<file path="config.mk">
export PLATFORM = ihp-sg13g2
export DESIGN_NAME = fetch_unit
export DESIGN_NICKNAME = d
export VERILOG_FILES = /design/src/rtl/fetch_unit.sv
export SDC_FILE = /design/constraint.sdc
export NUM_CORES = 1
export LEC_CHECK = 0
export ABC_CLOCK_PERIOD_IN_PS = 1900
export BUFFER_PORTS_ARGS = -buffer_cell sg13g2_buf_2
export CORE_MARGIN = 25
export CORE_UTILIZATION = 40
export DETAILED_ROUTE_END_ITERATION = 12
export SKIP_CTS_REPAIR_TIMING = 1
export SYNTH_ARGS = -nofsm -noshare
export SYNTH_HDL_FRONTEND = slang
export SYNTH_SLANG_ARGS = --single-unit
</file>
<file path="constraint.sdc">
create_clock -name clk -period 1.9 [get_ports clk]
set_input_delay 0 -clock clk [delete_from_list [all_inputs] [get_ports clk]]
set_output_delay 0 -clock clk [all_outputs]
set_load 0.02 [all_outputs]
</file>
<file path="src/rtl/fetch_unit.sv">
// Instruction-fetch stage: owns the PC, issues sequential fetches to instruction
// memory, buffers returned {pc, instr} pairs in a small FIFO and hands them to
// decode over valid/ready. A redirect flushes queued and in-flight work.
module fetch_unit #(
  parameter int unsigned DEPTH    = 2,
  parameter logic [31:0] RESET_PC = 32'h0000_3000
) (
  input  logic        clk,
  input  logic        reset,
  input  logic        redirect,
  input  logic [31:0] redirect_pc,
  output logic        imem_en,
  output logic [31:0] imem_addr,
  input  logic [31:0] imem_rdata,
  output logic        out_valid,
  input  logic        out_ready,
  output logic [31:0] out_pc,
  output logic [31:0] out_instr
);

  localparam int unsigned PTR_W = (DEPTH > 1) ? $clog2(DEPTH) : 1;
  localparam int unsigned CNT_W = $clog2(DEPTH + 1);
  localparam logic [PTR_W-1:0] LAST_PTR  = PTR_W'(DEPTH - 1);
  localparam logic [CNT_W:0]   DEPTH_OCC = (CNT_W + 1)'(DEPTH);

  logic [31:0]      fetch_pc;
  logic             inflight;
  logic [31:0]      inflight_pc;
  logic [63:0]      mem [DEPTH];
  logic [PTR_W-1:0] rd_ptr;
  logic [PTR_W-1:0] wr_ptr;
  logic [CNT_W-1:0] count;

  logic             pop;
  logic             push;
  logic             issue;
  logic [CNT_W:0]   occupancy;

  function automatic logic [PTR_W-1:0] ptr_inc(input logic [PTR_W-1:0] p);
    if (p == LAST_PTR) return '0;
    return p + 1'b1;
  endfunction

  // Handshake and issue decisions; reset gates outputs without waiting for a clock edge
  always_comb begin
    out_valid = ~reset & ~redirect & (count != '0);
    pop       = out_valid & out_ready;
    push      = inflight & ~redirect;
    // Slots that stay committed after this edge: queued + in flight - leaving
    occupancy = {1'b0, count} + {{CNT_W{1'b0}}, inflight} - {{CNT_W{1'b0}}, pop};
    issue     = ~reset & ~redirect & (occupancy < DEPTH_OCC);
    imem_en   = issue;
    imem_addr = fetch_pc;
    out_pc    = mem[rd_ptr][63:32];
    out_instr = mem[rd_ptr][31:0];
  end

  // PC, in-flight tracking and FIFO bookkeeping; redirect overrides everything
  always_ff @(posedge clk or posedge reset) begin
    if (reset) begin
      fetch_pc    <= RESET_PC;
      inflight    <= 1'b0;
      inflight_pc <= '0;
      rd_ptr      <= '0;
      wr_ptr      <= '0;
      count       <= '0;
    end else if (redirect) begin
      fetch_pc <= {redirect_pc[31:2], 2'b00};
      inflight <= 1'b0;
      rd_ptr   <= '0;
      wr_ptr   <= '0;
      count    <= '0;
    end else begin
      inflight <= issue;
      if (issue) begin
        inflight_pc <= fetch_pc;
        fetch_pc    <= fetch_pc + 32'd4;
      end
      if (push) wr_ptr <= ptr_inc(wr_ptr);
      if (pop)  rd_ptr <= ptr_inc(rd_ptr);
      if (push && !pop)      count <= count + 1'b1;
      else if (pop && !push) count <= count - 1'b1;
    end
  end

  // FIFO storage; contents are only meaningful under count, so no reset needed
  always_ff @(posedge clk) begin
    if (push) mem[wr_ptr] <= {inflight_pc, imem_rdata};
  end

endmodule

</file>
-- Word-level counts from Yosys, hierarchy flattened
Memory sizes are Yosys's and may differ from the RTL's.
Index checks and enable logic that the tools add are counted.
- register bits: 69
- RAM bits: 128
- input port bits: 68
- output and inout bits: 98
- logic and storage cells: 54
- memories: 1
- memories (memory ; depth ; bits a word ; read ports ; clocked after Yosys merged registers in ; write ports ; RTL line ; RTL):
    mem ; 2 ; 64 ; 1 ; 0 ; 1 ; 29 ; logic [63:0] mem [DEPTH];
- $add $sub $neg: 7
- magnitude comparators: 1
- mux-type cells: 22
- bitwise gates (word level): 7
- reductions and logical operators: 10
- operator list (operator ; number):
    $mux W32 ; 2
    $add A32 B3 Y32 const B ; 1
    $mux W1 ; 17
    $reduce_bool A2 Y1 ; 4
    $mux W2 ; 3
    $and A1 B1 Y1 ; 5
    $add A2 B1 Y3 ; 1
    $lt A3 B2 Y1 const B ; 1
    $reduce_bool A3 Y1 ; 1
    $sub A3 B1 Y3 ; 1
    $add A1 B1 Y1 const B ; 2
    $add A2 B1 Y2 const B ; 1
    $logic_and A1 B1 Y1 ; 2
    $logic_not A1 Y1 ; 2
    $not A1 Y1 ; 2
    $reduce_and A2 Y1 ; 1
    $sub A2 B1 Y2 const B ; 1

-- Depth between registers and ports, before layout
Gate-level depths: netlist of run 1.
- depth in word-level cells: 9
- depth in mapped cells: 9
- mapped depth without buffers: 6

-- Least setup slack after synthesis of run 1
Ideal clock, no wire load.
- path kind: input-to-reg
- from: in reset
- to: reg count[1]
- library setup time: 127 ps
- data arrival time: 1481 ps
- data required time: 1773 ps
- setup slack: 291 ps
- cell stages on the path: 5
- path buffers: 0
- cell sequence: inv_1 -> nand2_1 -> o21ai_1 -> nor2b_1 -> nor4_1
- longest elaborated chain between the ends: 8
- elaborated cells on any way between the ends: 10
- those cells by class: mux (2); bitwise (4); reduce/logical (4)
- RTL lines (item ; RTL line ; RTL):
    start: declaration ; 9 ; input logic reset,
    $not A1 Y1 * ; 46 ; out_valid = ~reset & ~redirect & (count != '0);
    $and A1 B1 Y1 * (2 in a row) ; 46 ;
    $and A1 B1 Y1 * ; 47 ; pop = out_valid & out_ready;
    $logic_not A1 Y1 ; 81 ; if (push && !pop) count <= count + 1'b1;
    $logic_and A1 B1 Y1 ; 81 ;
    $mux W2 ; 81 ;
    $mux W2 ; 67 ; end else if (redirect) begin
    end signal: assignment ; 81 ;
    end signal: assignment ; 82 ; else if (pop && !push) count <= count - 1'b1;
    end: declaration ; 32 ; logic [CNT_W-1:0] count;
Every way passes the cells marked *; elsewhere a longest branch is shown, timed or not.
A chain may end at the register's enable or synchronous reset.

-- Worst setup path after layout of run 1
- from: reg fetch_pc[9] (netlist: imem_addr[9])
- to: reg fetch_pc[15] (netlist: imem_addr[15])
- longest elaborated chain between the ends: 3
- RTL lines (item ; RTL line ; RTL):
    start: declaration ; 26 ; logic [31:0] fetch_pc;
    start signal: assignment ; 68 ; fetch_pc <= {redirect_pc[31:2], 2'b00};
    start signal: assignment ; 77 ; fetch_pc <= fetch_pc + 32'd4;
    $add A32 B3 Y32 ; 77 ;
    $mux W32 ; 75 ; if (issue) begin
    $mux W32 ; 67 ;
Every way passes these cells. The select of a mux whose other input is x is not followed.

==> metrics.yaml, run 1 <==
clock_network:
  cts_tree: "done"
  htree_levels: 5
  cts-buffers-inserted: 49
  clkTransAtPathRegs_ns: 0.03
  cts.path.max_buffers: 3
  cts-root-buf: "buf_8"
  clock-sinks: 189
  clk_latency_ns: 0.37
global_route:
  grt_pass1_wl_mm: 44.0
  grt_pass1_vias: 6159
  grt_usage_pct: 6.37
  antenna_found_initial: 0
  grt_overflow: 0
  grt_max_degree: 17
worst_setup_path:
  r2r-start: "imem_addr[9]"
  critical_path_class: "reg -> reg"
  startpoint: "imem_addr[9]"
  cp_max_fo: 8
  rr_endpoint: "imem_addr[15]"
  max_stage_delay_ns: 0.38
  end_kind: "register"
  r2r_slack_ns: 0.20
  cp_cell_sequence: "nand4_1, nor4_2, nand3_1, buf_1, nor3_1, xnor2_1, o21ai_1"
  crit_slowest_cell: "nand3_1"
  startpoint_type: "register"
  cp.required_ns: 2.15
  worstPathArrival_ns: 1.95
  reg2reg_depth: 7
synth:
  yosysUniqueCellTypes: 31
  synth_area_mm2: 0.0154
  syn-instance-count: 653
  ys_seq_elements: 189
  synth_area_per_cell_um2: 23.6
  yosys.area.top_type_share_pct: 60.1
  ys_top_cells_by_area: "dfrbpq_1 60%, mux2_1 25%, o21ai_1 2.1%, nand2_1 2.0%, buf_1 1.9%"
  yosysWarnings: 1
  yosysSeqAreaShare_pct: 60.1
  yosysTopAreaCell: "dfrbpq_1"
finish:
  nets: 1142
  final_common_cell: "mux2_1"
  n_fill_cell: 1946
  seq_area_mm2: 0.00926
  stdcell_area_mm2: 0.0205
  multi_input_area_mm2: 0.00569
  syn_to_final_growth_pct: 33.1
  num_antenna_cells: 0
  layout_common_cells: "210 x mux2_1, 189 x dfrbpq_1, 166 x buf_2, 124 x tiehi, 66 x dlygate4sd3_1"
  drive_gt1_share_pct: 20.6
die:
  num_tap_cells: 0
  die_h_um: 246
  num_rows: 51
  die_w_um: 246
  coreArea_mm2: 0.0377
  dieArea_mm2: 0.0606
  ios: 166
  start_util_pct: 40.9
hold_path:
  min_path_type: "in -> reg"
  hold_start: "redirect_pc[7]"
  holdPathStages: 4
  holdPathEnd: "imem_addr[7]"
timing:
  worst_slew_pin_slew_ns: 0.355
  drv_fanout: 1
  timing.hold.ws_ns: 0.165
  fmax_ghz: 0.587
  finalSetupTns_ns: 0
  period_share_pct: 89.7
  finalMaxSlewViolations: 0
  finalHoldViolCount: 0
  setup_viol: 0
  period_needed_ns: 1.70
  max-slew-margin-rel_pct: 85.8
  rsz0062_at_grt: "false"
  skew_ns: 0.00433
status:
  violations: "max-fanout violations"
  status: "finished, violations left"
drt:
  drt_iter0_markers: 257
  vias: 5780
  drc: 0
  wire_per_inst_um: 28.1
  routed_wl_mm: 30.2
  ant_nets: 0
  first_pass_iters: 5
  viasPerCell: 5.38
power_and_ir_drop:
  p_per_area_mw_per_mm2: 615
  leakage_nw: 1230
  max-vdd-ir-drop_mv: 12.3
place:
  placed_area_mm2: 0.0179
  io_buffers: 159
  dp_hpwl_mm: 22.8
  place_congestion: 0.531
job:
  maxCapViolCount: 0
-- kinds of logic after synthesis --
family                 count (synthesis)  share of synthesized area, %
AO/OA/AOI/OAI                         50                          3.12
XOR/XNOR                              23                          2.17
buffers and inverters                 59                          2.87
flip-flops                           189                          60.1
multiplexers                         210                          24.7
other                                  2                        0.0942
AND/OR/NAND/NOR                      120                          6.92
-- power breakdown --
part / internal, mW / switching, mW
registers: 6.67 / 0.369
logic: 1.03 / 0.808
clock network: 2.50 / 1.23
total: 10.2 / 2.41
-- worst max-delay path, delay by kind of cell (launching register included) --
kind | cells | cell delay (ns)
AND/OR/NAND/NOR | 4 | 1.00
flip-flops | 1 | 0.22
buffers and inverters | 1 | 0.18
XOR/XNOR | 1 | 0.12
AO/OA/AOI/OAI | 1 | 0.07
-- synth_stat cells (all sizes together) --
cell type	number
nor2	16
nor4	5
nand2	42
or4	1
nand4	8
tiehi	1
dfrbpq	189
nand3b	3
tielo	1
inv	10
and2	3
a21o	2
nand3	10
nor3	8
mux2	210
or2	2
nor2b	12
a21oi	3
xor2	9
xnor2	14
a22oi	10
or3	1
buf	49
nand2b	7
o21ai	35
and4	2
-- cell type report --
cell class | instances | share of cell area, %
Clock buffer | 49 | 7.34
Tie cell | 128 | 4.53
Sequential cell | 189 | 45.2
Inverter | 10 | 0.265
Clock inverter | 3 | 0.0796
Multi-Input combinational cell | 403 | 27.8
Timing Repair Buffer | 293 | 14.9
-- registers in the layout, summed over array words and instances (netlist names) --
name         cells
mem            124
imem_addr       30
inflight_pc     30
count            2
inflight         1
rd_ptr           1
wr_ptr           1
-- worst max path at each step --
stage,endpoint,slack (ns),cells past startpoint
after floorplan,count[1],0.29,5
after global placement,imem_addr[15],0.24,7
after detailed placement,imem_addr[15],0.22,7
after CTS,imem_addr[15],0.19,7
after global routing,imem_addr[15],0.05,7
final,imem_addr[15],0.20,7
-- metrics by stage --
stage	setup WS [ns]	util, %	power, mW	cells
CTS	0.186	51.6	12.6	1009
global route	0.0545	54.4	13.1	1075
global placement	0.244	47.5	8.85	957
floorplan	0.291	-	8.15	779
detailed placement	0.217	47.5	8.88	957
finish	0.195	54.4	12.6	1075
-- metal layers --
| metal | wire length, um | global-route usage [%] |
|---|---|---|
| Metal5 | 0 | 0 |
| Metal4 | 309 | 0 |
| Metal3 | 14400 | 11.3 |
| Metal2 | 15500 | 14.4 |
No activity file was read; power rests on OpenSTA's default activity.
==> run 2: changes to the inputs <==
--- a/config.mk
+++ b/config.mk
@@ -10,6 +10,7 @@
 export CORE_MARGIN = 25
 export CORE_UTILIZATION = 40
 export DETAILED_ROUTE_END_ITERATION = 12
+export REMOVE_ABC_BUFFERS = 1
 export SKIP_CTS_REPAIR_TIMING = 1
 export SYNTH_ARGS = -nofsm -noshare
 export SYNTH_HDL_FRONTEND = slang
==> run 2 against run 1 <==
  * The flow still finishes with violations (max-fanout violations)
  * Combinational power is essentially flat
  * Largest power group unchanged
  * Global-route usage shrank 0.10 points
  * Largest cell class unchanged
  * Sequential cell count is the same
  * Register-to-register slack gained 0.04 ns
  * Sequential power is essentially flat
  * Critical path type unchanged
  * Clock power is essentially flat
  * Clock-buffer cell count is the same
  * Core utilization grew 0.23 points
==> metrics.yaml, run 2 (same netlist as run 1, synthesis figures left out) <==
place:
  place_congestion: 0.550
  dpl.cell_count: 958
  pre_cts_slack_ns: 0.257
  dp_hpwl_mm: 22.9
  io_buffers: 159
finish:
  nets: 1145
  layout_common_cells: "210 x mux2_1, 189 x dfrbpq_1, 167 x buf_2, 124 x tiehi, 68 x dlygate4sd3_1"
  multi_input_area_mm2: 0.00569
  final_core_util_pct: 54.7
  n_fill_cell: 1961
  largest-register: "mem"
  drive_gt1_share_pct: 21.1
  final_common_cell: "mux2_1"
  stdcell_count: 1078
  syn_to_final_growth_pct: 33.6
  seq_area_mm2: 0.00926
  num_antenna_cells: 0
  largest_reg_flops: 124
hold_path:
  min_path_type: "in -> reg"
timing:
  drv_fanout: 1
  rsz0062_at_grt: "false"
  period_needed_ns: 1.66
  skew_ns: 0.00316
  finalHoldViolCount: 0
  worst_slew_pin_slew_ns: 0.514
  setup_viol: 0
  max-slew-margin-rel_pct: 79.5
  period_share_pct: 87.5
  finalMaxSlewViolations: 0
  fmax_ghz: 0.601
  fin_ws_ns: 0.237
drt:
  drc: 0
  ant_nets: 0
  routed_wl_mm: 29.9
  drt_iter0_markers: 173
  wire_per_inst_um: 27.8
  route.metal4.wl_um: 114
  viasPerCell: 5.34
  dr_wl_metal3_mm: 15.4
  top_layer: "Metal4"
  wl_metal2_mm: 14.5
  first_pass_iters: 4
  vias: 5752
die:
  die_w_um: 246
  num_tap_cells: 0
  start_util_pct: 40.9
  coreArea_mm2: 0.0377
  num_rows: 51
  ios: 166
  dieArea_mm2: 0.0606
  die_h_um: 246
power_and_ir_drop:
  p_per_area_mw_per_mm2: 612
  max-vdd-ir-drop_mv: 9.83
  leakage_nw: 1230
worst_setup_path:
  cp.depth: 6
  crit_family: "simple AND/OR/NAND/NOR gates"
  cpMostUsedCell: "nand4_1"
  cp_cell_sequence: "nand4_1, nor4_2, nand4_1, nor3_2, a21o_2, nand3_1"
  end_kind: "register"
  reg2reg_depth: 6
  r2r-start: "imem_addr[17]"
  cp.required_ns: 2.14
  cp_num_buf_inv: 0
  startpoint: "imem_addr[17]"
  critical_path_class: "reg -> reg"
  r2r_slack_ns: 0.24
  crit_slowest_cell: "nand4_1"
  rr_endpoint: "imem_addr[31]"
  crit_path_end: "imem_addr[31]"
  cp_max_fo: 6
  max_stage_delay_ns: 0.32
  startpoint_type: "register"
  worstPathArrival_ns: 1.91
clock_network:
  cts-buffers-inserted: 49
  cts-root-buf: "buf_8"
  clock-sinks: 189
  clk_latency_ns: 0.37
  clkTransAtPathRegs_ns: 0.03
  cts_tree: "done"
  htree_levels: 5
  cts.path.max_buffers: 3
global_route:
  grt_pass1_vias: 6257
  grt_usage_pct: 6.26
  grt_pass1_wl_mm: 43.8
  antenna_found_initial: 0
  grt_max_degree: 17
  grt_overflow: 0
job:
  maxCapViolCount: 0
status:
  status: "finished, violations left"
  violations: "max-fanout violations"
## run 2: per-stage QoR
step	hold slack, ns	area, um2	power, mW	setup TNS [ns]
floorplan	0.0559	15900	8.18	-182.56
global placement	0.168	18000	8.85	0
detailed placement	0.167	18000	8.88	0
CTS	-0.225	19500	12.6	0
global route	0.160	20600	13.1	0
finish	0.173	20600	12.6	0
## run 2: per-layer routing
metal | global-route usage (%) | up-vias
Metal5 | 0 | -
Metal2 | 13.1 | 2566
Metal4 | 0.0282 | 0
Metal1 | - | 3161
Metal3 | 12.0 | 25
## run 2: area by class of cell
class,count,share of cell area [%]
Clock buffer,49,7.30
Clock inverter,3,0.0793
Inverter,10,0.264
Multi-Input combinational cell,403,27.6
Sequential cell,189,45.0
Tie cell,128,4.51
Timing Repair Buffer,296,15.2
## run 2: worst min path at each step
stage	from	endpoint	slack [ns]	cells past startpoint
3_3_place_gp	redirect_pc[7]	imem_addr[7]	0.17	3
6_report	redirect_pc[6]	imem_addr[6]	0.17	4
5_1_grt	redirect_pc[6]	imem_addr[6]	0.16	4
2_1_floorplan	redirect	count[0]	0.06	1
4_1_cts	redirect_pc[6]	imem_addr[6]	-0.22	3
3_5_place_dp	redirect_pc[6]	imem_addr[6]	0.17	3
## run 2: worst min-delay path, cell delays in order
cell	delay, ns
dlygate4sd3_1	0.36
buf_2	0.07
nand2_1	0.04
o21ai_1	0.04
## run 2: power breakdown
group / switching (mW) / internal (mW)
logic: 0.807 / 1.04
registers: 0.373 / 6.67
clock network: 1.20 / 2.50
==> run 3: changes to the inputs <==
--- a/config.mk
+++ b/config.mk
@@ -5,7 +5,7 @@
 export SDC_FILE = /design/constraint.sdc
 export NUM_CORES = 1
 export LEC_CHECK = 0
-export ABC_CLOCK_PERIOD_IN_PS = 1900
+export ABC_CLOCK_PERIOD_IN_PS = 1700
 export BUFFER_PORTS_ARGS = -buffer_cell sg13g2_buf_2
 export CORE_MARGIN = 25
 export CORE_UTILIZATION = 40
==> constraint.sdc (replaced) <==
create_clock -name clk -period 1.7 [get_ports clk]
set_input_delay 0 -clock clk [delete_from_list [all_inputs] [get_ports clk]]
set_output_delay 0 -clock clk [all_outputs]
set_load 0.02 [all_outputs]
==> run 3 against run 2 <==
  * The flow still finishes with violations (max-fanout violations)
  * Via count up 0.61%
  * Core utilization is 0.072 points higher
  * Power increased by 12%
  * First-iteration DRC count is 21% higher
  * Sequential power increased by 12%
  * Non-clock buffer count up 10
  * Cell area is 0.13% higher
  * Clock power rose by 12%
  * Highest routed layer unchanged
  * Largest cell class unchanged
  * Largest power group unchanged
==> metrics.yaml, run 3 (same netlist as run 1, synthesis figures left out) <==
die:
  coreArea_mm2: 0.0377
  dieArea_mm2: 0.0606
  die_w_um: 246
  num_rows: 51
  start_util_pct: 40.9
  die_h_um: 246
  num_tap_cells: 0
  ios: 166
drt:
  vias: 5787
  first_pass_iters: 4
  viasPerCell: 5.32
  routed_wl_mm: 30.8
  wire_per_inst_um: 28.3
  ant_nets: 0
  drc: 0
  drt_iter0_markers: 209
finish:
  layout_common_cells: "210 x mux2_1, 189 x dfrbpq_1, 172 x buf_2, 124 x tiehi, 67 x dlygate4sd3_1"
  syn_to_final_growth_pct: 33.8
  drive_gt1_share_pct: 20.9
  final_core_util_pct: 54.7
  n_fill_cell: 1966
  multi_input_area_mm2: 0.00569
  largest_reg_flops: 124
  seq_area_mm2: 0.00926
  final_common_cell: "mux2_1"
  nets: 1155
  largest-register: "mem"
  stdcell_count: 1088
  stdcell_area_mm2: 0.0206
  num_antenna_cells: 0
job:
  maxCapViolCount: 0
timing:
  period_share_pct: 90.4
  max-slew-margin-rel_pct: 89.3
  finalHoldViolCount: 0
  setup_viol: 0
  fmax_ghz: 0.650
  drv_fanout: 1
  skew_ns: 0.0195
  timing.hold.ws_ns: 0.168
  period_needed_ns: 1.54
  worst_slew_pin_slew_ns: 0.269
  finalMaxSlewViolations: 0
worst_setup_path:
  worstPathArrival_ns: 1.78
  cp.required_ns: 1.94
  startpoint_type: "register"
  end_kind: "register"
  r2r-start: "imem_addr[8]"
  critical_path_class: "reg -> reg"
  startpoint: "imem_addr[8]"
  cp_max_fo: 5
status:
  violations: "max-fanout violations"
  status: "finished, violations left"
global_route:
  grt_max_degree: 17
  antenna_found_initial: 0
  grt_pass1_wl_mm: 44.8
  grt_overflow: 0
  grt_pass1_vias: 6333
  grt_usage_pct: 6.42
clock_network:
  cts.path.max_buffers: 3
  clock-sinks: 189
  cts-root-buf: "buf_8"
  clk_latency_ns: 0.38
  cts-buffers-inserted: 49
  cts_tree: "done"
  clkTransAtPathRegs_ns: 0.03
  htree_levels: 5
power_and_ir_drop:
  p_per_area_mw_per_mm2: 684
  leakage_nw: 1220
  total_power_mw: 14.1
  max-vdd-ir-drop_mv: 12.8
hold_path:
  min_path_type: "in -> reg"
  hold_start: "redirect_pc[7]"
place:
  dpl.cell_count: 966
  place_congestion: 0.556
  placed_area_mm2: 0.0180
  dp_hpwl_mm: 23.3
  io_buffers: 159
==> run 3: cell types whose count changed in the layout (fill, tap and decap cells not counted) <==
cell	before	now
buf_1	54	65
buf_2	167	172
buf_4	5	1
buf_8	35	34
dlygate4sd3_1	68	67
==> run 3: metrics by stage <==
stage          setup WS [ns]  setup TNS, ns
2_1_floorplan          -2.06        -216.16
3_3_place_gp           0.148              0
3_5_place_dp          0.0650              0
4_1_cts               0.0527              0
5_1_grt              -0.0109        -0.0109
6_report               0.163              0
==> run 3: path summary, 6_finish.rpt <==
kind                                   end  slack (ns)  cells after the start
max                          imem_addr[31]        0.16                      7
min in group asynchronous    imem_addr[28]        0.31                      3
min                           imem_addr[7]        0.17                      4
max in group asynchronous  inflight_pc[22]        0.81                      6
max reg2reg                  imem_addr[31]        0.16                      7
min reg2reg                inflight_pc[14]        0.30                      2
==> run 3: where the power goes <==
| group | switching, mW | total (mW) | internal (mW) |
|---|---|---|---|
| clock network | 1.35 | 4.14 | 2.80 |
| registers | 0.409 | 7.87 | 7.46 |
| logic | 0.931 | 2.09 | 1.16 |
==> run 3: metal layers <==
layer   track usage, %  wire, um
Metal2            13.7     15300
Metal3            12.1     15300
Metal4               0       160
Metal5               0         0
==> run 3: area by class of cell <==
type / count / share of cell area (%)
Clock inverter: 3 / 0.0792
Multi-Input combinational cell: 403 / 27.6
Timing Repair Buffer: 306 / 15.3
Tie cell: 128 / 4.51
Clock buffer: 49 / 7.29
Inverter: 10 / 0.264
Sequential cell: 189 / 44.9
==> run 3: critical path, stage by stage, from the launching register on <==
cell,delay [ns]
dfrbpq_1,0.23
nand4_1,0.21
nor4_2,0.20
buf_1,0.13
nand4_1,0.22
nor3_2,0.20
a21o_2,0.15
nand3_1,0.07
